The PDK used here is ASAP7 with modified .lib files: the timing, capacitance and power values were changed, while the .lef, .gds and wire RC files are unchanged. All results below are for the modified .lib, and differ from what the original PDK gives.

`config.mk`:
```
export PLATFORM = asap7
export DESIGN_NAME = aes_stream_decipher
export DESIGN_NICKNAME = d
export VERILOG_FILES = /design/src/rtl/aes_stream_decipher.sv
export SDC_FILE = /design/constraint.sdc
export NUM_CORES = 1
export LEC_CHECK = 0
export BC_NLDM_LIB_FILES = /design/modified/asap7sc7p5t_AO_RVT_FF_nldm_211120.lib /design/modified/asap7sc7p5t_INVBUF_RVT_FF_nldm_220122.lib /design/modified/asap7sc7p5t_OA_RVT_FF_nldm_211120.lib /design/modified/asap7sc7p5t_SIMPLE_RVT_FF_nldm_211120.lib /design/modified/asap7sc7p5t_SEQ_RVT_FF_nldm_220123.lib
export CORE_MARGIN = 1
export CORE_UTILIZATION = 60
export CORNER = BC
export CTS_CLUSTER_DIAMETER = 15
export CTS_CLUSTER_SIZE = 25
export DETAILED_ROUTE_END_ITERATION = 7
export DONT_BUFFER_PORTS = 1
export GPL_TIMING_DRIVEN = 0
export PLACE_DENSITY = 0.76
export SYNTH_ARGS = -nofsm -noshare
export SYNTH_HDL_FRONTEND = slang
export SYNTH_SLANG_ARGS = --single-unit
```
`constraint.sdc`:
```
# times in ps, capacitances in fF
create_clock -name i_clk -period 550 [get_ports i_clk]
set_input_delay 27.5 -clock i_clk [delete_from_list [all_inputs] [get_ports i_clk]]
set_output_delay 27.5 -clock i_clk [all_outputs]
set_load 1 [all_outputs]
```
`src/rtl/aes_stream_decipher.sv`:
```
// rtl/aes_stream_decipher.sv - length-framed AES inverse-S-box keystream decipher
// Single output register with valid/ready on both sides; keystream advances per accepted byte.
module aes_stream_decipher #(
  parameter int LEN_W = 8
) (
  input  logic             i_clk,
  input  logic             i_reset_n,
  input  logic             i_start,
  input  logic [7:0]       i_key,
  input  logic [LEN_W-1:0] i_msg_len,
  input  logic             i_s_valid,
  output logic             o_s_ready,
  input  logic [7:0]       i_s_data,
  output logic             o_m_valid,
  input  logic             i_m_ready,
  output logic [7:0]       o_m_data,
  output logic             o_m_last,
  output logic             o_busy,
  output logic             o_done,
  output logic [7:0]       o_ks_index
);

  localparam logic [7:0] INV_SBOX [256] = '{
    8'h52, 8'h09, 8'h6a, 8'hd5, 8'h30, 8'h36, 8'ha5, 8'h38, 8'hbf, 8'h40, 8'ha3, 8'h9e, 8'h81, 8'hf3, 8'hd7, 8'hfb,
    8'h7c, 8'he3, 8'h39, 8'h82, 8'h9b, 8'h2f, 8'hff, 8'h87, 8'h34, 8'h8e, 8'h43, 8'h44, 8'hc4, 8'hde, 8'he9, 8'hcb,
    8'h54, 8'h7b, 8'h94, 8'h32, 8'ha6, 8'hc2, 8'h23, 8'h3d, 8'hee, 8'h4c, 8'h95, 8'h0b, 8'h42, 8'hfa, 8'hc3, 8'h4e,
    8'h08, 8'h2e, 8'ha1, 8'h66, 8'h28, 8'hd9, 8'h24, 8'hb2, 8'h76, 8'h5b, 8'ha2, 8'h49, 8'h6d, 8'h8b, 8'hd1, 8'h25,
    8'h72, 8'hf8, 8'hf6, 8'h64, 8'h86, 8'h68, 8'h98, 8'h16, 8'hd4, 8'ha4, 8'h5c, 8'hcc, 8'h5d, 8'h65, 8'hb6, 8'h92,
    8'h6c, 8'h70, 8'h48, 8'h50, 8'hfd, 8'hed, 8'hb9, 8'hda, 8'h5e, 8'h15, 8'h46, 8'h57, 8'ha7, 8'h8d, 8'h9d, 8'h84,
    8'h90, 8'hd8, 8'hab, 8'h00, 8'h8c, 8'hbc, 8'hd3, 8'h0a, 8'hf7, 8'he4, 8'h58, 8'h05, 8'hb8, 8'hb3, 8'h45, 8'h06,
    8'hd0, 8'h2c, 8'h1e, 8'h8f, 8'hca, 8'h3f, 8'h0f, 8'h02, 8'hc1, 8'haf, 8'hbd, 8'h03, 8'h01, 8'h13, 8'h8a, 8'h6b,
    8'h3a, 8'h91, 8'h11, 8'h41, 8'h4f, 8'h67, 8'hdc, 8'hea, 8'h97, 8'hf2, 8'hcf, 8'hce, 8'hf0, 8'hb4, 8'he6, 8'h73,
    8'h96, 8'hac, 8'h74, 8'h22, 8'he7, 8'had, 8'h35, 8'h85, 8'he2, 8'hf9, 8'h37, 8'he8, 8'h1c, 8'h75, 8'hdf, 8'h6e,
    8'h47, 8'hf1, 8'h1a, 8'h71, 8'h1d, 8'h29, 8'hc5, 8'h89, 8'h6f, 8'hb7, 8'h62, 8'h0e, 8'haa, 8'h18, 8'hbe, 8'h1b,
    8'hfc, 8'h56, 8'h3e, 8'h4b, 8'hc6, 8'hd2, 8'h79, 8'h20, 8'h9a, 8'hdb, 8'hc0, 8'hfe, 8'h78, 8'hcd, 8'h5a, 8'hf4,
    8'h1f, 8'hdd, 8'ha8, 8'h33, 8'h88, 8'h07, 8'hc7, 8'h31, 8'hb1, 8'h12, 8'h10, 8'h59, 8'h27, 8'h80, 8'hec, 8'h5f,
    8'h60, 8'h51, 8'h7f, 8'ha9, 8'h19, 8'hb5, 8'h4a, 8'h0d, 8'h2d, 8'he5, 8'h7a, 8'h9f, 8'h93, 8'hc9, 8'h9c, 8'hef,
    8'ha0, 8'he0, 8'h3b, 8'h4d, 8'hae, 8'h2a, 8'hf5, 8'hb0, 8'hc8, 8'heb, 8'hbb, 8'h3c, 8'h83, 8'h53, 8'h99, 8'h61,
    8'h17, 8'h2b, 8'h04, 8'h7e, 8'hba, 8'h77, 8'hd6, 8'h26, 8'he1, 8'h69, 8'h14, 8'h63, 8'h55, 8'h21, 8'h0c, 8'h7d
  };

  // One extra counter bit so msg_len=0 can be held as the full 2^LEN_W count.
  localparam logic [LEN_W:0] REM_ONE  = (LEN_W+1)'(1);
  localparam logic [LEN_W:0] REM_FULL = REM_ONE << LEN_W;

  typedef enum logic [1:0] {IDLE, RUN, DRAIN} state_t;

  state_t         r_state;
  logic [LEN_W:0] r_remaining;
  logic [7:0]     r_ks_index;
  logic [7:0]     r_m_data;
  logic           r_m_valid;
  logic           r_m_last;
  logic           r_busy;
  logic           r_done;

  logic w_s_ready;
  logic w_accept;
  logic w_m_hs;

  assign w_s_ready = (r_state == RUN) && !i_start && (r_remaining != '0)
                     && (!r_m_valid || i_m_ready);
  assign w_accept  = i_s_valid && w_s_ready;
  assign w_m_hs    = r_m_valid && i_m_ready;

  always_ff @(posedge i_clk) begin
    if (!i_reset_n) begin
      r_state     <= IDLE;
      r_remaining <= '0;
      r_ks_index  <= 8'h00;
      r_m_data    <= 8'h00;
      r_m_valid   <= 1'b0;
      r_m_last    <= 1'b0;
      r_busy      <= 1'b0;
      r_done      <= 1'b0;
    end else begin
      r_done <= 1'b0;
      if (i_start) begin
        // A start while busy aborts: any pending output byte is discarded silently.
        r_state     <= RUN;
        r_ks_index  <= i_key;
        r_remaining <= (i_msg_len == '0) ? REM_FULL : {1'b0, i_msg_len};
        r_busy      <= 1'b1;
        r_m_valid   <= 1'b0;
        r_m_last    <= 1'b0;
      end else begin
        case (r_state)
          RUN: begin
            if (w_accept) begin
              r_m_data    <= i_s_data ^ INV_SBOX[r_ks_index];
              r_m_valid   <= 1'b1;
              r_m_last    <= (r_remaining == REM_ONE);
              r_ks_index  <= r_ks_index + 8'd1;
              r_remaining <= r_remaining - REM_ONE;
              if (r_remaining == REM_ONE) begin
                r_state <= DRAIN;
              end
            end else if (w_m_hs) begin
              r_m_valid <= 1'b0;
            end
          end
          DRAIN: begin
            if (w_m_hs) begin
              r_m_valid <= 1'b0;
              r_m_last  <= 1'b0;
              r_done    <= 1'b1;
              r_busy    <= 1'b0;
              r_state   <= IDLE;
            end
          end
          default: begin
          end
        endcase
      end
    end
  end

  assign o_s_ready  = w_s_ready;
  assign o_m_valid  = r_m_valid;
  assign o_m_data   = r_m_data;
  assign o_m_last   = r_m_last;
  assign o_busy     = r_busy;
  assign o_done     = r_done;
  assign o_ks_index = r_ks_index;

endmodule
```
`asap7_excerpts/config.mk`:
```
# Excerpt of asap7/config.mk
# The design's config.mk overrides what is set with ?=.
export DONT_USE_CELLS          = *x1p*_ASAP7* *xp*_ASAP7*
export DONT_USE_CELLS          += SDF* ICG*
export IO_PLACER_H             ?= M4
export IO_PLACER_V             ?= M5
export MIN_ROUTING_LAYER       ?= M2
export MIN_CLK_ROUTING_LAYER   ?= M4
export MAX_ROUTING_LAYER       ?= M7
```
`asap7_excerpts/tech.lef`:
```
# Excerpt of asap7/lef/asap7_tech_1x_201209.lef
LAYER M1
  TYPE ROUTING ;
  DIRECTION VERTICAL ;
  PITCH 0.036 ;
  WIDTH 0.018 ;
END M1
LAYER M2
  TYPE ROUTING ;
  DIRECTION HORIZONTAL ;
  WIDTH 0.018 ;
  PITCH 0.045 0.036 ;
END M2
LAYER M3
  TYPE ROUTING ;
  DIRECTION VERTICAL ;
  PITCH 0.036 ;
  WIDTH 0.018 ;
END M3
LAYER M4
  TYPE ROUTING ;
  DIRECTION HORIZONTAL ;
  PITCH 0.048 ;
  WIDTH 0.024 ;
END M4
LAYER M5
  TYPE ROUTING ;
  DIRECTION VERTICAL ;
  PITCH 0.048 ;
  WIDTH 0.024 ;
END M5
LAYER M6
  TYPE ROUTING ;
  DIRECTION HORIZONTAL ;
  PITCH 0.064 ;
  WIDTH 0.032 ;
END M6
LAYER M7
  TYPE ROUTING ;
  DIRECTION VERTICAL ;
  PITCH 0.064 ;
  WIDTH 0.032 ;
  TYPE ROUTING ;
  DIRECTION VERTICAL ;
END M7
# Excerpt of asap7/lef/asap7sc7p5t_28_R_1x_220121a.lef
SITE asap7sc7p5t
  CLASS CORE ;
  SIZE 0.054 BY 0.270 ;
END asap7sc7p5t
```
`asap7_excerpts/setRC.tcl`:
```
# Excerpt of asap7/setRC.tcl
# Resistance in kohm and capacitance in fF, per um of wire. Final timing uses extracted values instead.
set_layer_rc -layer M2 -resistance 4.62311E-02 -capacitance 1.84542E-01
set_layer_rc -layer M3 -resistance 3.63251E-02 -capacitance 1.53955E-01
set_layer_rc -layer M4 -resistance 2.03083E-02 -capacitance 1.89434E-01
set_layer_rc -layer M5 -resistance 1.93005E-02 -capacitance 1.71593E-01
set_layer_rc -layer M6 -resistance 1.18619E-02 -capacitance 1.76146E-01
set_layer_rc -layer M7 -resistance 1.25311E-02 -capacitance 1.47030E-01
set_wire_rc -signal -resistance 3.23151E-02 -capacitance 1.73323E-01
set_wire_rc -clock -resistance 5.13971E-02 -capacitance 1.44549E-01
```
`asap7_excerpts/modified/cells.lib`:
```
/* modified .lib (not the original values) */
/* Excerpt of the modified library that the flow read. Cells: for some kinds of gate, the type with
   the most total area after synthesis (run 1). Some cells of the worst setup path after synthesis
   (run 1) are included. Some of that path's arcs have their delay table, with only the index points
   near the path's slews and loads. Where several tables fit an arc's edges, the slowest sets its
   delay; tables that set no delay on this path are left out. Further tables are examples, with
   their first few index points only. All files have the units and conditions of the first.
   Everything else is left out. */
/* /design/modified/asap7sc7p5t_AO_RVT_FF_nldm_211120.lib (modified) */
library (asap7sc7p5t_AO_RVT_FF_nldm_211120) {
  delay_model : table_lookup;
  capacitive_load_unit (1,ff);
  leakage_power_unit : "1pW";
  time_unit : "1ps";
  voltage_unit : "1V";
  nom_voltage : 0.77;
  lu_table_template (delay_template_7x7_x1) {
    variable_1 : input_net_transition;
    variable_2 : total_output_net_capacitance;
  }
  power_lut_template (power_template_7x7_x1) {
    variable_1 : input_transition_time;
    variable_2 : total_output_net_capacitance;
  }
  cell (AO21x1_ASAP7_75t_R) {
    area : 0.08748;
    leakage_power () {
      value : 87.7562;
    }
    pin (Y) {
      direction : output;
      function : "(A1 * A2) + (B)";
      internal_power () {
        related_pin : "B";
        when : "(!A1 * !A2)";
        rise_power (power_template_7x7_x1) {
          index_1 ("5, 10, 20");
          index_2 ("0.72, 1.44");
          values ( \
            "0.0971591, 0.10173", \
            "0.092494, 0.0962551", \
            "0.0897624, 0.0931718" \
          );
        }
      }
    }
    pin (A1) {
      direction : input;
      capacitance : 0.527007;
    }
    pin (A2) {
      direction : input;
      capacitance : 0.539047;
    }
    pin (B) {
      direction : input;
      capacitance : 0.539294;
    }
  }
  cell (AO32x1_ASAP7_75t_R) {
    area : 0.11664;
    pin (Y) {
      direction : output;
      function : "(A1 * A2 * A3) + (B1 * B2)";
      timing () {
        related_pin : "A3";
        timing_sense : positive_unate;
        timing_type : combinational;
        when : "(A1 * A2 * B1 * !B2)";
        cell_fall (delay_template_7x7_x1) {
          index_1 ("10, 20");
          index_2 ("0.72, 1.44");
          values ( \
            "35.8578, 39.7201", \
            "39.6168, 43.4802" \
          );
        }
      }
    }
    pin (A1) {
      direction : input;
      capacitance : 0.472543;
    }
    pin (A2) {
      direction : input;
      capacitance : 0.399276;
    }
    pin (A3) {
      direction : input;
      capacitance : 0.439831;
    }
    pin (B1) {
      direction : input;
      capacitance : 0.413023;
    }
    pin (B2) {
      direction : input;
      capacitance : 0.376626;
    }
  }
}
/* /design/modified/asap7sc7p5t_INVBUF_RVT_FF_nldm_220122.lib (modified) */
library (asap7sc7p5t_INVBUF_RVT_FF_nldm_211120) {
  lu_table_template (delay_template_7x7_x1) {
    variable_1 : input_net_transition;
    variable_2 : total_output_net_capacitance;
  }
  cell (BUFx2_ASAP7_75t_R) {
    area : 0.0729;
    leakage_power () {
      value : 133.077;
    }
    pin (Y) {
      direction : output;
      function : "A";
      timing () {
        related_pin : "A";
        timing_sense : positive_unate;
        timing_type : combinational;
        cell_fall (delay_template_7x7_x1) {
          index_1 ("10, 20");
          index_2 ("5.76, 11.52");
          values ( \
            "19.5591, 26.0132", \
            "22.4765, 28.8914" \
          );
        }
      }
    }
    pin (A) {
      direction : input;
      capacitance : 0.600124;
    }
  }
  cell (INVx1_ASAP7_75t_R) {
    area : 0.04374;
    leakage_power () {
      value : 32.9424;
    }
    pin (Y) {
      direction : output;
      function : "!A";
    }
    pin (A) {
      direction : input;
      capacitance : 0.670042;
    }
  }
  cell (INVx4_ASAP7_75t_R) {
    area : 0.08748;
    pin (Y) {
      direction : output;
      function : "!A";
      timing () {
        related_pin : "A";
        timing_sense : negative_unate;
        timing_type : combinational;
        cell_fall (delay_template_7x7_x1) {
          index_1 ("10, 20, 40");
          index_2 ("2.88, 5.76, 11.52");
          values ( \
            "8.56658, 11.8242, 17.0485", \
            "10.7665, 15.016, 21.5626", \
            "13.4714, 19.2122, 27.9489" \
          );
        }
      }
    }
    pin (A) {
      direction : input;
      capacitance : 2.54143;
    }
  }
}
/* /design/modified/asap7sc7p5t_OA_RVT_FF_nldm_211120.lib (modified) */
library (asap7sc7p5t_OA_RVT_FF_nldm_211120) {
  lu_table_template (delay_template_7x7_x1) {
    variable_1 : input_net_transition;
    variable_2 : total_output_net_capacitance;
  }
  power_lut_template (power_template_7x7_x1) {
    variable_1 : input_transition_time;
    variable_2 : total_output_net_capacitance;
  }
  cell (OA21x2_ASAP7_75t_R) {
    area : 0.10206;
    leakage_power () {
      value : 216.659;
    }
    pin (Y) {
      direction : output;
      function : "(A1 * B) + (A2 * B)";
      timing () {
        related_pin : "A2";
        timing_sense : positive_unate;
        timing_type : combinational;
        cell_rise (delay_template_7x7_x1) {
          index_1 ("5, 10, 20");
          index_2 ("1.44, 2.88");
          values ( \
            "16.8879, 19.7066", \
            "18.4178, 21.2361", \
            "21.4439, 24.2548" \
          );
        }
      }
      internal_power () {
        related_pin : "B";
        when : "(!A1 * A2)";
        rise_power (power_template_7x7_x1) {
          index_1 ("5, 10, 20");
          index_2 ("1.44, 2.88");
          values ( \
            "0.148137, 0.154992", \
            "0.144112, 0.150512", \
            "0.140867, 0.145447" \
          );
        }
      }
    }
    pin (A1) {
      direction : input;
      capacitance : 0.550338;
    }
    pin (A2) {
      direction : input;
      capacitance : 0.577156;
    }
    pin (B) {
      direction : input;
      capacitance : 0.566326;
    }
  }
}
/* /design/modified/asap7sc7p5t_SIMPLE_RVT_FF_nldm_211120.lib (modified) */
library (asap7sc7p5t_SIMPLE_RVT_FF_nldm_250407) {
  lu_table_template (delay_template_7x7) {
    variable_1 : input_net_transition;
    variable_2 : total_output_net_capacitance;
  }
  cell (AND2x2_ASAP7_75t_R) {
    area : 0.08748;
    cell_leakage_power : 84.9922;
    leakage_power () {
      value : 84.9922;
    }
    pin (Y) {
      direction : output;
      function : "(A * B)";
    }
    pin (A) {
      direction : input;
      capacitance : 0.571182;
    }
    pin (B) {
      direction : input;
      capacitance : 0.582781;
    }
  }
  cell (AND3x1_ASAP7_75t_R) {
    area : 0.08748;
    pin (Y) {
      direction : output;
      function : "(A * B * C)";
      timing () {
        related_pin : "C";
        timing_sense : positive_unate;
        timing_type : combinational;
        cell_fall (delay_template_7x7) {
          index_1 ("5, 10");
          index_2 ("0.72, 1.44");
          values ( \
            "17.018, 19.9289", \
            "19.523, 22.43" \
          );
        }
      }
    }
    pin (A) {
      direction : input;
      capacitance : 0.659855;
    }
    pin (B) {
      direction : input;
      capacitance : 0.618571;
    }
    pin (C) {
      direction : input;
      capacitance : 0.651871;
    }
  }
  cell (NAND2x1_ASAP7_75t_R) {
    area : 0.08748;
    cell_leakage_power : 103.692;
    leakage_power () {
      value : 103.692;
    }
    pin (Y) {
      direction : output;
      function : "(!A) + (!B)";
      timing () {
        related_pin : "A";
        timing_sense : negative_unate;
        timing_type : combinational;
        cell_rise (delay_template_7x7) {
          index_1 ("5, 10, 20");
          index_2 ("0.72, 1.44, 2.88");
          values ( \
            "9.69368, 12.1965, 17.0616", \
            "11.7425, 14.2603, 19.1585", \
            "15.3679, 18.3636, 23.455" \
          );
        }
      }
    }
    pin (A) {
      direction : input;
      capacitance : 1.25162;
    }
    pin (B) {
      direction : input;
      capacitance : 1.25344;
    }
  }
  cell (NOR2x1_ASAP7_75t_R) {
    area : 0.08748;
    cell_leakage_power : 73.8554;
    leakage_power () {
      value : 73.8554;
    }
    pin (Y) {
      direction : output;
      function : "(!A * !B)";
      timing () {
        related_pin : "A";
        timing_sense : negative_unate;
        timing_type : combinational;
        cell_rise (delay_template_7x7) {
          index_1 ("5, 10, 20");
          index_2 ("0.72, 1.44, 2.88");
          values ( \
            "10.5712, 13.5144, 19.2709", \
            "12.47, 15.5072, 21.2925", \
            "14.9163, 18.5374, 24.9659" \
          );
        }
      }
    }
    pin (A) {
      direction : input;
      capacitance : 1.07855;
    }
    pin (B) {
      direction : input;
      capacitance : 1.09315;
    }
  }
  cell (OR3x1_ASAP7_75t_R) {
    area : 0.08748;
    cell_leakage_power : 74.2628;
    leakage_power () {
      value : 74.2628;
    }
    pin (Y) {
      direction : output;
      function : "(A) + (B) + (C)";
    }
    pin (A) {
      direction : input;
      capacitance : 0.843267;
    }
    pin (B) {
      direction : input;
      capacitance : 0.791011;
    }
    pin (C) {
      direction : input;
      capacitance : 0.833686;
    }
  }
  cell (OR4x1_ASAP7_75t_R) {
    area : 0.10206;
    pin (Y) {
      direction : output;
      function : "(A) + (B) + (C) + (D)";
      timing () {
        related_pin : "D";
        timing_sense : positive_unate;
        timing_type : combinational;
        cell_fall (delay_template_7x7) {
          index_1 ("5, 10, 20, 40");
          index_2 ("0.72, 1.44, 2.88");
          values ( \
            "26.4965, 29.4893, 34.3846", \
            "27.3233, 30.3139, 35.204", \
            "28.8897, 31.8886, 36.7785", \
            "31.3614, 34.4239, 39.3843" \
          );
        }
      }
    }
    pin (A) {
      direction : input;
      capacitance : 0.84744;
    }
    pin (B) {
      direction : input;
      capacitance : 0.791602;
    }
    pin (C) {
      direction : input;
      capacitance : 0.789911;
    }
    pin (D) {
      direction : input;
      capacitance : 0.813271;
    }
  }
  cell (XNOR2x2_ASAP7_75t_R) {
    area : 0.16038;
    cell_leakage_power : 280.944;
    leakage_power () {
      value : 280.944;
    }
    pin (Y) {
      direction : output;
      function : "(A * B) + (!A * !B)";
    }
    pin (A) {
      direction : input;
      capacitance : 0.984838;
    }
    pin (B) {
      direction : input;
      capacitance : 0.923049;
    }
  }
  cell (XOR2x2_ASAP7_75t_R) {
    area : 0.16038;
    pin (Y) {
      direction : output;
      function : "(A * !B) + (!A * B)";
      timing () {
        related_pin : "B";
        timing_sense : non_unate;
        timing_type : combinational;
        cell_rise (delay_template_7x7) {
          index_1 ("10, 20");
          index_2 ("1.44, 2.88");
          values ( \
            "27.9313, 30.8196", \
            "31.1875, 34.0733" \
          );
        }
      }
    }
    pin (A) {
      direction : input;
      capacitance : 0.906202;
    }
    pin (B) {
      direction : input;
      capacitance : 0.984383;
    }
  }
}
/* /design/modified/asap7sc7p5t_SEQ_RVT_FF_nldm_220123.lib (modified) */
library (asap7sc7p5t_SEQ_RVT_FF_nldm_220123) {
  lu_table_template (delay_template_7x7) {
    variable_1 : input_net_transition;
    variable_2 : total_output_net_capacitance;
  }
  power_lut_template (passive_power_template_7x1) {
    variable_1 : input_transition_time;
  }
  cell (DFFHQNx1_ASAP7_75t_R) {
    area : 0.2916;
    leakage_power () {
      value : 156.726;
    }
    pin (QN) {
      direction : output;
      function : "IQN";
      timing () {
        related_pin : "CLK";
        timing_sense : non_unate;
        timing_type : rising_edge;
        cell_rise (delay_template_7x7) {
          index_1 ("5, 10");
          index_2 ("1.44, 2.88");
          values ( \
            "47.4703, 54.4421", \
            "49.4327, 56.4124" \
          );
        }
      }
    }
    pin (CLK) {
      direction : input;
      capacitance : 0.662953;
      internal_power () {
        when : "(!D * !QN)";
        fall_power (passive_power_template_7x1) {
          index_1 ("5, 10, 20");
          values ( \
            "0.715339, 0.709565, 0.704426" \
          );
        }
      }
    }
    pin (D) {
      direction : input;
      capacitance : 0.789114;
    }
    ff (IQN,IQNN) {
      clocked_on : "CLK";
      next_state : "!D";
    }
  }
}
```
The following results are with the modified .lib, not the original.
# == Use of the excerpt's cells after synthesis (run 1) ==
# synth_cells_by_type
cell,count,total_area_um2
DFFHQNx1,31,9.040
AO21x1,102,8.923
OA21x2,70,7.144
BUFx2,78,5.686
NAND2x1,63,5.511
AND2x2,43,3.762
AND3x1,38,3.324
AO32x1,28,3.266
OR3x1,35,3.062
NOR2x1,30,2.624
XNOR2x2,12,1.925
OR4x1,17,1.735
INVx1,30,1.312
XOR2x2,5,0.802
INVx4,1,0.087
types not in the excerpt (28),188,24.232
all cells,771,82.435

# == Cell delays on the worst setup path before layout (run 1) ==
# Ideal clock, no wire load.
# synth_path_start
kind,flip-flop to flip-flop
launch_clk_at_ps,0.0
# synth_arcs
cell,pins,edge_in_out,input_transition_ps,fanout,load_fF,arc_delay_ps,t_out_ps
DFFHQNx1,CLK->QN,rise->rise,0.0,2,2.48,50.6,50.6
BUFx6f,A->Y,rise->rise,30.1,10,9.70,19.4,69.9
INVx4,A->Y,rise->fall,12.7,10,8.04,14.9,84.8
BUFx2,A->Y,fall->fall,19.5,10,7.21,23.9,108.7
AO32x1,A3->Y,fall->fall,19.4,1,0.45,38.0,146.7
AO221x1,C->Y,fall->fall,13.1,1,0.81,36.1,182.8
OR4x1,D->Y,fall->fall,14.6,1,0.64,27.7,210.5
AND3x1,C->Y,fall->fall,9.9,1,0.81,19.8,230.4
OR4x1,D->Y,fall->fall,9.8,1,0.98,28.4,258.7
XOR2x2,B->Y,fall->rise,11.7,1,0.58,26.8,285.5
OA21x2,A2->Y,rise->rise,7.2,1,0.79,16.3,301.8
# synth_capture
arrival_ps,301.8
t_required_ps,530.6
path_slack_ps,228.8

The following results are with the modified .lib, not the original.
==> run summary, run 1 <==
Run status - complete, no violations
Root buffer selected by CTS - BUFx4
Post-synthesis register bit count - 31
WHS Path Cells - 2
Clock H-tree levels - 2
CP Cell Sequence - BUFx3 -> BUFx2 -> NOR2x1 -> AND2x2 -> OR4x1 -> AO32x1 -> OR4x1 -> XNOR2x2 -> OA21x2
HP Class - in -> reg
WS Path Type - reg -> reg
Cell area power density - 4220 nW/um2
Post-Syn Area - 82.4 um2
Post-synth ARST share - 0
Routed vias - 9,111
GPL Wtd Cong - 0.817
Port Buf Inserts - 0
All-Layer GR Usage - 0.196
Critical path's slowest cell - DFFHQNx1
Area growth from synthesis to final layout - 4.09%
Fin. max-slew vios - 0
Worst reg2reg path depth - 9
Worst-Skew Late Latency - 40 ps
Hold Slack - 3.42 ps
Avg Cell Area, Syn - 0.107 um2
Die W - 13.7 um
Rel. slew slack - 0.666
Core Area - 135 um2
Final hold viol count - 0
R2r endpoint - o_m_data[4]
Library cells used by synthesis - 43
Wirelength per Cell - 3.70 um
R2R setup slack - 194 ps
DR vias/cell - 10.5
Final setup viols - 0
DRC violations left - 0
Clock skew - 2.98 ps
Maxcap violations - 0
RSZ-0062 raised after global routing - no
Total grt overflow - 0
Hold EP - o_m_valid
Number of fill cells - 773
Worst setup SP type - register
CTS tree - built
Leakage - 75.8 nW
CTS buffer count - 5
Synth Warn # - 1
CP Data Arrival Time - 388 ps
DRT antenna net count - 0
Syn nets - 800
Total Routed Length - 3.21 mm
Initial DRC count - 381
NumNets Final - 810
Die area - 188 um2
Tmin final - 356 ps
Total Neg Setup Slack - 0 ps
Initial Utilization - 0.609
Top FF cell, synth - DFFHQNx1
Post-Syn Instances - 771
Total clock sinks - 31
Post-CTS Setup Bufs - 0
Worst Path Required - 581 ps
Peak VDD IR - 1.23 mV
TritonRoute pass-1 iters - 5
Final Instance Area - 85.8 um2
I/O pin total - 50
Crit path largest cell delay - 61 ps
R2R Path Start - o_ks_index[2]
Top cell by count, worst path - OR4x1
Total power - 0.362 mW
Clock Path Buffers - 2
Chip height - 13.7 um
Fraction of layout cells with a size suffix above 1 - 0.391
Vias in the first global route - 7,921
Sequential area share after synthesis - 0.110
Worst-path fanout max - 10
# rows - 43
Worst-margin pin slew - 107 ps
Worst setup EP type - register
Tcrit/Tclk final - 0.648
CTS clk-pin slew, worst paths - 17 ps
First-pass GRT wire length - 4.53 mm
Post-DP Area - 84.9 um2
Most common cell after layout, fill and taps aside - AO21x1
HP Start - i_m_ready
Most frequent cells in the layout - 102 x AO21x1, 81 x BUFx2, 70 x OA21x2
Antenna diodes - 0
Fmax - 2810 MHz
Detail Placement HPWL - 2.31 mm
Post-layout util - 0.634
Pin count of the biggest net entering global routing - 11
-- logic make-up after synthesis --
group	after synthesis	share of synthesized area
compound gates	334	0.458
simple gates	263	0.291
buf+inv	124	0.104
flops	31	0.110
xor+xnor	19	0.0373
-- layout make-up --
type	count	area, um2	area share
multi-input cells	616	64.9	0.756
flip-flops and latches	31	9.04	0.105
plain buffers	91	7.03	0.0819
well taps	86	2.51	0.0292
inverters	33	1.52	0.0177
clock buffers	5	0.510	0.00595
repair buffers	3	0.219	0.00255
clock inverters	2	0.131	0.00153
-- cell usage after synthesis (all sizes together) (4+ instances only) --
master | count | area share
AOI22 | 6 | 0.011
AO32 | 28 | 0.040
NAND2 | 64 | 0.069
XNOR2 | 14 | 0.028
OR4 | 17 | 0.021
AND4 | 9 | 0.011
AND5 | 7 | 0.0099
OR2 | 13 | 0.014
OA21 | 70 | 0.087
AOI221 | 4 | 0.0099
BUF | 91 | 0.085
AOI21 | 15 | 0.021
XOR2 | 5 | 0.0097
AO221 | 24 | 0.042
OA211 | 37 | 0.052
OAI21 | 17 | 0.024
AO22 | 10 | 0.016
DFFHQN | 31 | 0.11
AO21 | 103 | 0.11
OR3 | 36 | 0.038
AOI211 | 4 | 0.0085
INV | 33 | 0.018
AND3 | 38 | 0.040
AND2 | 45 | 0.049
AO31 | 5 | 0.014
NOR2 | 30 | 0.032
-- report_power, final --
part | leakage (nW) | switching, mW | internal [mW]
Combinational | 69.9 | 0.131 | 0.0869
Clock | 0.665 | 0.0354 | 0.0168
Sequential | 5.24 | 0.00388 | 0.0885
Total | 75.8 | 0.170 | 0.192
-- metal layers --
layer	GRT usage	vias to the layer above	wire length [um]
M7	0	-	0
M6	0.00300	0	72
M1	-	2888	-
M5	0.0843	101	292
M2	0.386	4239	785
M3	0.361	1426	1300
M4	0.132	457	756
-- metrics by stage --
stage	setup WS [ps]	instances
after floorplan	229	771
after global placement	194	857
after detailed placement	195	857
after CTS	200	867
after global routing	190	867
final	194	867
-- registers in the layout (all words and copies together), names as in the netlist --
name	cells
r_state	2
o_busy	1
o_m_data	8
o_done	1
r_remaining	9
o_m_valid	1
o_ks_index	8
o_m_last	1
-- what timing repair did --
item | CTS | global route
resized for setup | 0 | 0
hold buffers | 3 | 0
endpoints found under the hold margin | 4 | 0
-- worst max-delay path by stage --
stage,startpoint,end,slack [ps]
2_1_floorplan,o_ks_index[4],o_m_data[3],229
3_3_place_gp,o_ks_index[2],o_m_data[4],194
3_5_place_dp,o_ks_index[2],o_m_data[3],195
4_1_cts,o_ks_index[2],o_m_data[3],200
5_1_grt,o_ks_index[2],o_m_data[3],190
6_report,o_ks_index[2],o_m_data[4],194
-- worst max-delay path: cells and delay by family, from the launching register on --
family                 cells  cell delay (ps)
AO/OA/AOI/OAI              2               53
XOR/XNOR                   1               25
buffers and inverters      2               53
flip-flops                 1               61
AND/OR/NAND/NOR            4              151
(Power assumes the default switching activity.)
==> run 2, diff against run 1 <==
==> constraint.sdc (replaced) <==
# times in ps, capacitances in fF
create_clock -name i_clk -period 359 [get_ports i_clk]
set_input_delay 17.95 -clock i_clk [delete_from_list [all_inputs] [get_ports i_clk]]
set_output_delay 17.95 -clock i_clk [all_outputs]
set_load 1 [all_outputs]
The following results are with the modified .lib, not the original.
==> run summary, run 2 (synthesized netlist as in run 1, its figures left out) <==
Clock Path Buffers - 2
Sw Ratio - 0.468
Detail Placement HPWL - 2.31 mm
Total power - 0.559 mW
Total Routed Length - 3.23 mm
WS Path Type - reg -> reg
Leakage - 77.0 nW
Worst Path Required - 397 ps
Vias in the first global route - 8,032
CTS buffer count - 5
Area growth from synthesis to final layout - 5.57%
Worst setup EP type - register
Wirelength per Cell - 3.66 um
I/O pin total - 50
Initial DRC count - 408
Worst reg2reg path depth - 10
CTS clk-pin slew, worst paths - 16 ps
TritonRoute pass-1 iters - 4
Cell area power density - 6430 nW/um2
CTS tree - built
Most common cell after layout, fill and taps aside - AO21x1
Wire length on M4 - 782 um
Die area - 188 um2
HP Class - in -> reg
Port Buf Inserts - 0
RSZ-0062 raised after global routing - yes
Fmax - 2780 MHz
Chip height - 13.7 um
All-Layer GR Usage - 0.197
P_sw - 0.262 mW
Tmin final - 360 ps
Final Instance Area - 87.0 um2
Core Area - 135 um2
Storage element area - 9.04 um2
Post-layout util - 0.643
First-pass GRT wire length - 4.56 mm
Number of fill cells - 765
Clock H-tree levels - 2
Fraction of layout cells with a size suffix above 1 - 0.404
Root buffer selected by CTS - BUFx4
Run status - complete, but fails checks
Max reg flops - 9
Post-CTS Setup Bufs - 0
Antenna diodes - 0
Total grt overflow - 0
Placed cell count - 857
Die W - 13.7 um
Most frequent cells in the layout - 102 x AO21x1, 97 x BUFx2, 70 x OA21x2
M2 wire length - 756 um
Sequential Power Share - 0.253
NumNets Final - 826
Peak VDD IR - 1.89 mV
Total clock sinks - 31
Worst-path fanout max - 8
WHS Path Cells - 2
Layout Cells excl Fill - 883
Worst-Skew Late Latency - 39 ps
Pre-CTS setup slack - 3.57 ps
Internal Power - 0.297 mW
# rows - 43
Final worst slack - -1.02 ps
Initial Utilization - 0.609
Clock skew - 2.71 ps
DR vias/cell - 10.3
Fin. max-slew vios - 0
Post-DP Area - 84.9 um2
Worst-margin pin slew - 108 ps
Maxcap violations - 0
Rel. slew slack - 0.663
Combinational power share - 0.604
Total Neg Setup Slack - -1.02 ps
Routed vias - 9,119
CP Data Arrival Time - 398 ps
DRT antenna net count - 0
Area occupied by multi-input gates - 64.9 um2
Most flop-heavy register - r_remaining
Violated checks - setup timing
Hold Slack - 1.27 ps
Final hold viol count - 0
Final setup viols - 1
DRC violations left - 0
Worst setup SP type - register
Tcrit/Tclk final - 1.00
GPL Wtd Cong - 0.817
Clk pwr share - 0.143
Pin count of the biggest net entering global routing - 11
M3 routed wirelength - 1.33 mm
## run 2: cell types whose count changed in the layout (fill, tap and decap cells not counted)
cell / previous run / this run
NOR2x1: 30 / 29
BUFx2: 81 / 97
NOR2x2: 0 / 1
## run 2: final timing paths
kind	from	to	slack [ps]
max reg2reg	o_ks_index[3]	o_m_data[2]	-1
max	o_ks_index[3]	o_m_data[2]	-1
min	i_msg_len[1]	r_remaining[1]	1
min reg2reg	r_remaining[8]	r_remaining[8]	61
## run 2: routing by layer
layer  vias to the layer above  GRT usage  share of wire
M6                           0    0.00300          0.025
M2                        4198      0.386           0.23
M5                          89     0.0843          0.088
M7                           -          0              0
M1                        2920          -              -
M3                        1478      0.367           0.41
M4                         434      0.132           0.24
## run 2: timing repair
item | CTS | global route
hold endpoints to repair | 15 | 1
setup endpoints to repair | 0 | 2
hold buffers | 18 | 1
gates resized for setup | 0 | 1
## run 2: worst max-delay path: stages (launching register included)
cell,delay (ps)
DFFHQNx1,50
BUFx6f,18
AND2x4,29
AO21x1,42
AO32x1,45
AO221x1,40
AO221x1,38
AO221x1,42
XNOR2x1,21
BUFx2,14
OA21x2,18
## run 2: cell type report
class,count,area share
buffer,91,0.0808
clock buffer,5,0.00586
inverter,33,0.0174
tap,86,0.0288
clock inverter,2,0.00151
multi-input combinational,616,0.746
sequential,31,0.104
timing repair buffer,19,0.0159
## run 2: power by group through the flow
stage	clock, mW	sequential [mW]	combinational (mW)
2_1_floorplan	0	0.145	0.267
4_1_cts	0.0806	0.142	0.324
3_5_place_dp	0	0.146	0.318
6_report	0.0798	0.142	0.338
5_1_grt	0.0845	0.142	0.339
3_3_place_gp	0	0.146	0.316
==> run 3, diff against run 2 <==
--- a/config.mk
+++ b/config.mk
@@ -15,6 +15,7 @@
 export DONT_BUFFER_PORTS = 1
 export GPL_TIMING_DRIVEN = 0
 export PLACE_DENSITY = 0.76
+export RECOVER_POWER = 100
 export SYNTH_ARGS = -nofsm -noshare
 export SYNTH_HDL_FRONTEND = slang
 export SYNTH_SLANG_ARGS = --single-unit
The following results are with the modified .lib, not the original.
==> run summary, run 3 (synthesized netlist as in run 1, its figures left out) <==
Run status - complete, no violations
Antenna diodes - 0
Port Buf Inserts - 0
Crit path largest cell delay - 50 ps
CP Data Arrival Time - 397 ps
DRT antenna net count - 0
Maxcap violations - 0
Die W - 13.7 um
Total clock sinks - 31
Cell area power density - 6420 nW/um2
Post-layout util - 0.642
First-pass GRT wire length - 4.56 mm
CTS buffer count - 5
CTS clk-pin slew, worst paths - 16 ps
# rows - 43
Post-CTS Setup Bufs - 0
DR vias/cell - 10.3
Final setup viols - 0
M3 routed wirelength - 1.31 mm
NumNets Final - 826
CP Cell Sequence - BUFx6f -> AND2x4 -> AO21x1 -> AO32x1 -> AO221x1 -> AO221x1 -> AO221x1 -> XNOR2x1 -> BUFx2 -> OA21x2
TritonRoute pass-1 iters - 4
Tcrit/Tclk final - 1.00
CTS tree - built
Internal Power - 0.297 mW
Top cell by count, worst path - AO221x1
Clock Path Buffers - 2
Initial Utilization - 0.609
DRC violations left - 0
Rel. slew slack - 0.667
Number of fill cells - 765
Worst-path fanout max - 8
Worst setup SP type - register
Fraction of layout cells with a size suffix above 1 - 0.404
HP Class - in -> reg
Clk pwr share - 0.143
Fmax - 2790 MHz
Wire length on M4 - 780 um
Worst Path Required - 397 ps
Sequential Power Share - 0.253
Root buffer selected by CTS - BUFx4
Worst-margin pin slew - 106 ps
Initial DRC count - 406
Total grt overflow - 0
Sw Ratio - 0.468
Most flop-heavy register - r_remaining
Worst-Skew Late Latency - 40 ps
Max Used Layer - M6
Final worst slack - 0.147 ps
Leakage - 76.9 nW
Fin. max-slew vios - 0
Vias in the first global route - 8,032
Pre-CTS setup slack - 3.57 ps
Routed vias - 9,127
Most frequent cells in the layout - 102 x AO21x1, 99 x BUFx2, 70 x OA21x2
M2 wire length - 726 um
RSZ-0062 raised after global routing - yes
Tmin final - 359 ps
Hold Slack - 0.900 ps
GPL Wtd Cong - 0.817
Critical path's slowest cell - DFFHQNx1
Die area - 188 um2
Core Area - 135 um2
Wirelength per Cell - 3.66 um
Pin count of the biggest net entering global routing - 11
Most common cell after layout, fill and taps aside - AO21x1
Clock skew - 2.50 ps
Final hold viol count - 0
All-Layer GR Usage - 0.197
WS Path Type - reg -> reg
Total Routed Length - 3.23 mm
P_sw - 0.261 mW
Detail Placement HPWL - 2.31 mm
I/O pin total - 50
Chip height - 13.7 um
Combinational power share - 0.603
Peak VDD IR - 1.89 mV
Max reg flops - 9
Area growth from synthesis to final layout - 5.54%
Worst setup EP type - register
Clock H-tree levels - 2
run 3: timing repair:
| action | CTS | global route |
|---|---|---|
| hold endpoints to repair | 15 | 1 |
| hold buffers | 18 | 1 |
| resized for setup | 0 | 1 |
| setup endpoints to repair | 0 | 2 |
run 3: area by class of cell:
type | count | area [um2] | area share
multi-input cells | 616 | 64.9 | 0.746
well taps | 86 | 2.51 | 0.0288
clock inverters | 2 | 0.131 | 0.00151
repair buffers | 19 | 1.39 | 0.0159
plain buffers | 91 | 7.00 | 0.0804
flip-flops and latches | 31 | 9.04 | 0.104
clock buffers | 5 | 0.510 | 0.00587
inverters | 33 | 1.52 | 0.0174
run 3: worst max-delay path, delay by kind of cell, from the launching register on:
family	cells	cell delay (ps)
AO/OA/AOI/OAI	6	223
XOR/XNOR	1	21
buffers and inverters	2	32
flip-flops	1	50
AND/OR/NAND/NOR	1	29
run 3: power groups by stage:
stage / combinational (mW) / sequential, mW / clock [mW]
floorplan: 0.267 / 0.145 / 0
global placement: 0.316 / 0.146 / 0
detailed placement: 0.318 / 0.146 / 0
CTS: 0.324 / 0.142 / 0.0806
global route: 0.339 / 0.142 / 0.0845
finish: 0.337 / 0.142 / 0.0800
run 3: final timing paths:
path	slack, ps	to	start	depth (start not counted)
hold reg to reg	61	r_remaining[8]	r_remaining[8]	2
setup / recovery	0.1	o_m_data[2]	o_ks_index[3]	10
hold / removal	0.9	r_remaining[1]	i_msg_len[1]	2
setup reg to reg	0.1	o_m_data[2]	o_ks_index[3]	10
run 3: routing by layer:
metal	vias up	GRT usage
M6	0	0.00300
M1	2920	-
M7	-	0
M5	113	0.0843
M4	459	0.132
M2	4149	0.386
M3	1486	0.367
run 3: per-stage QoR:
step / power, mW / instance area (um2) / TNS, ps / cells
final: 0.559 / 87.0 / 0 / 883
after global routing: 0.565 / 87.0 / -0.974 / 883
after CTS: 0.546 / 86.9 / 0 / 882
after detailed placement: 0.464 / 84.9 / 0 / 857
after global placement: 0.462 / 84.9 / 0 / 857
after floorplan: 0.412 / 82.4 / 0 / 771
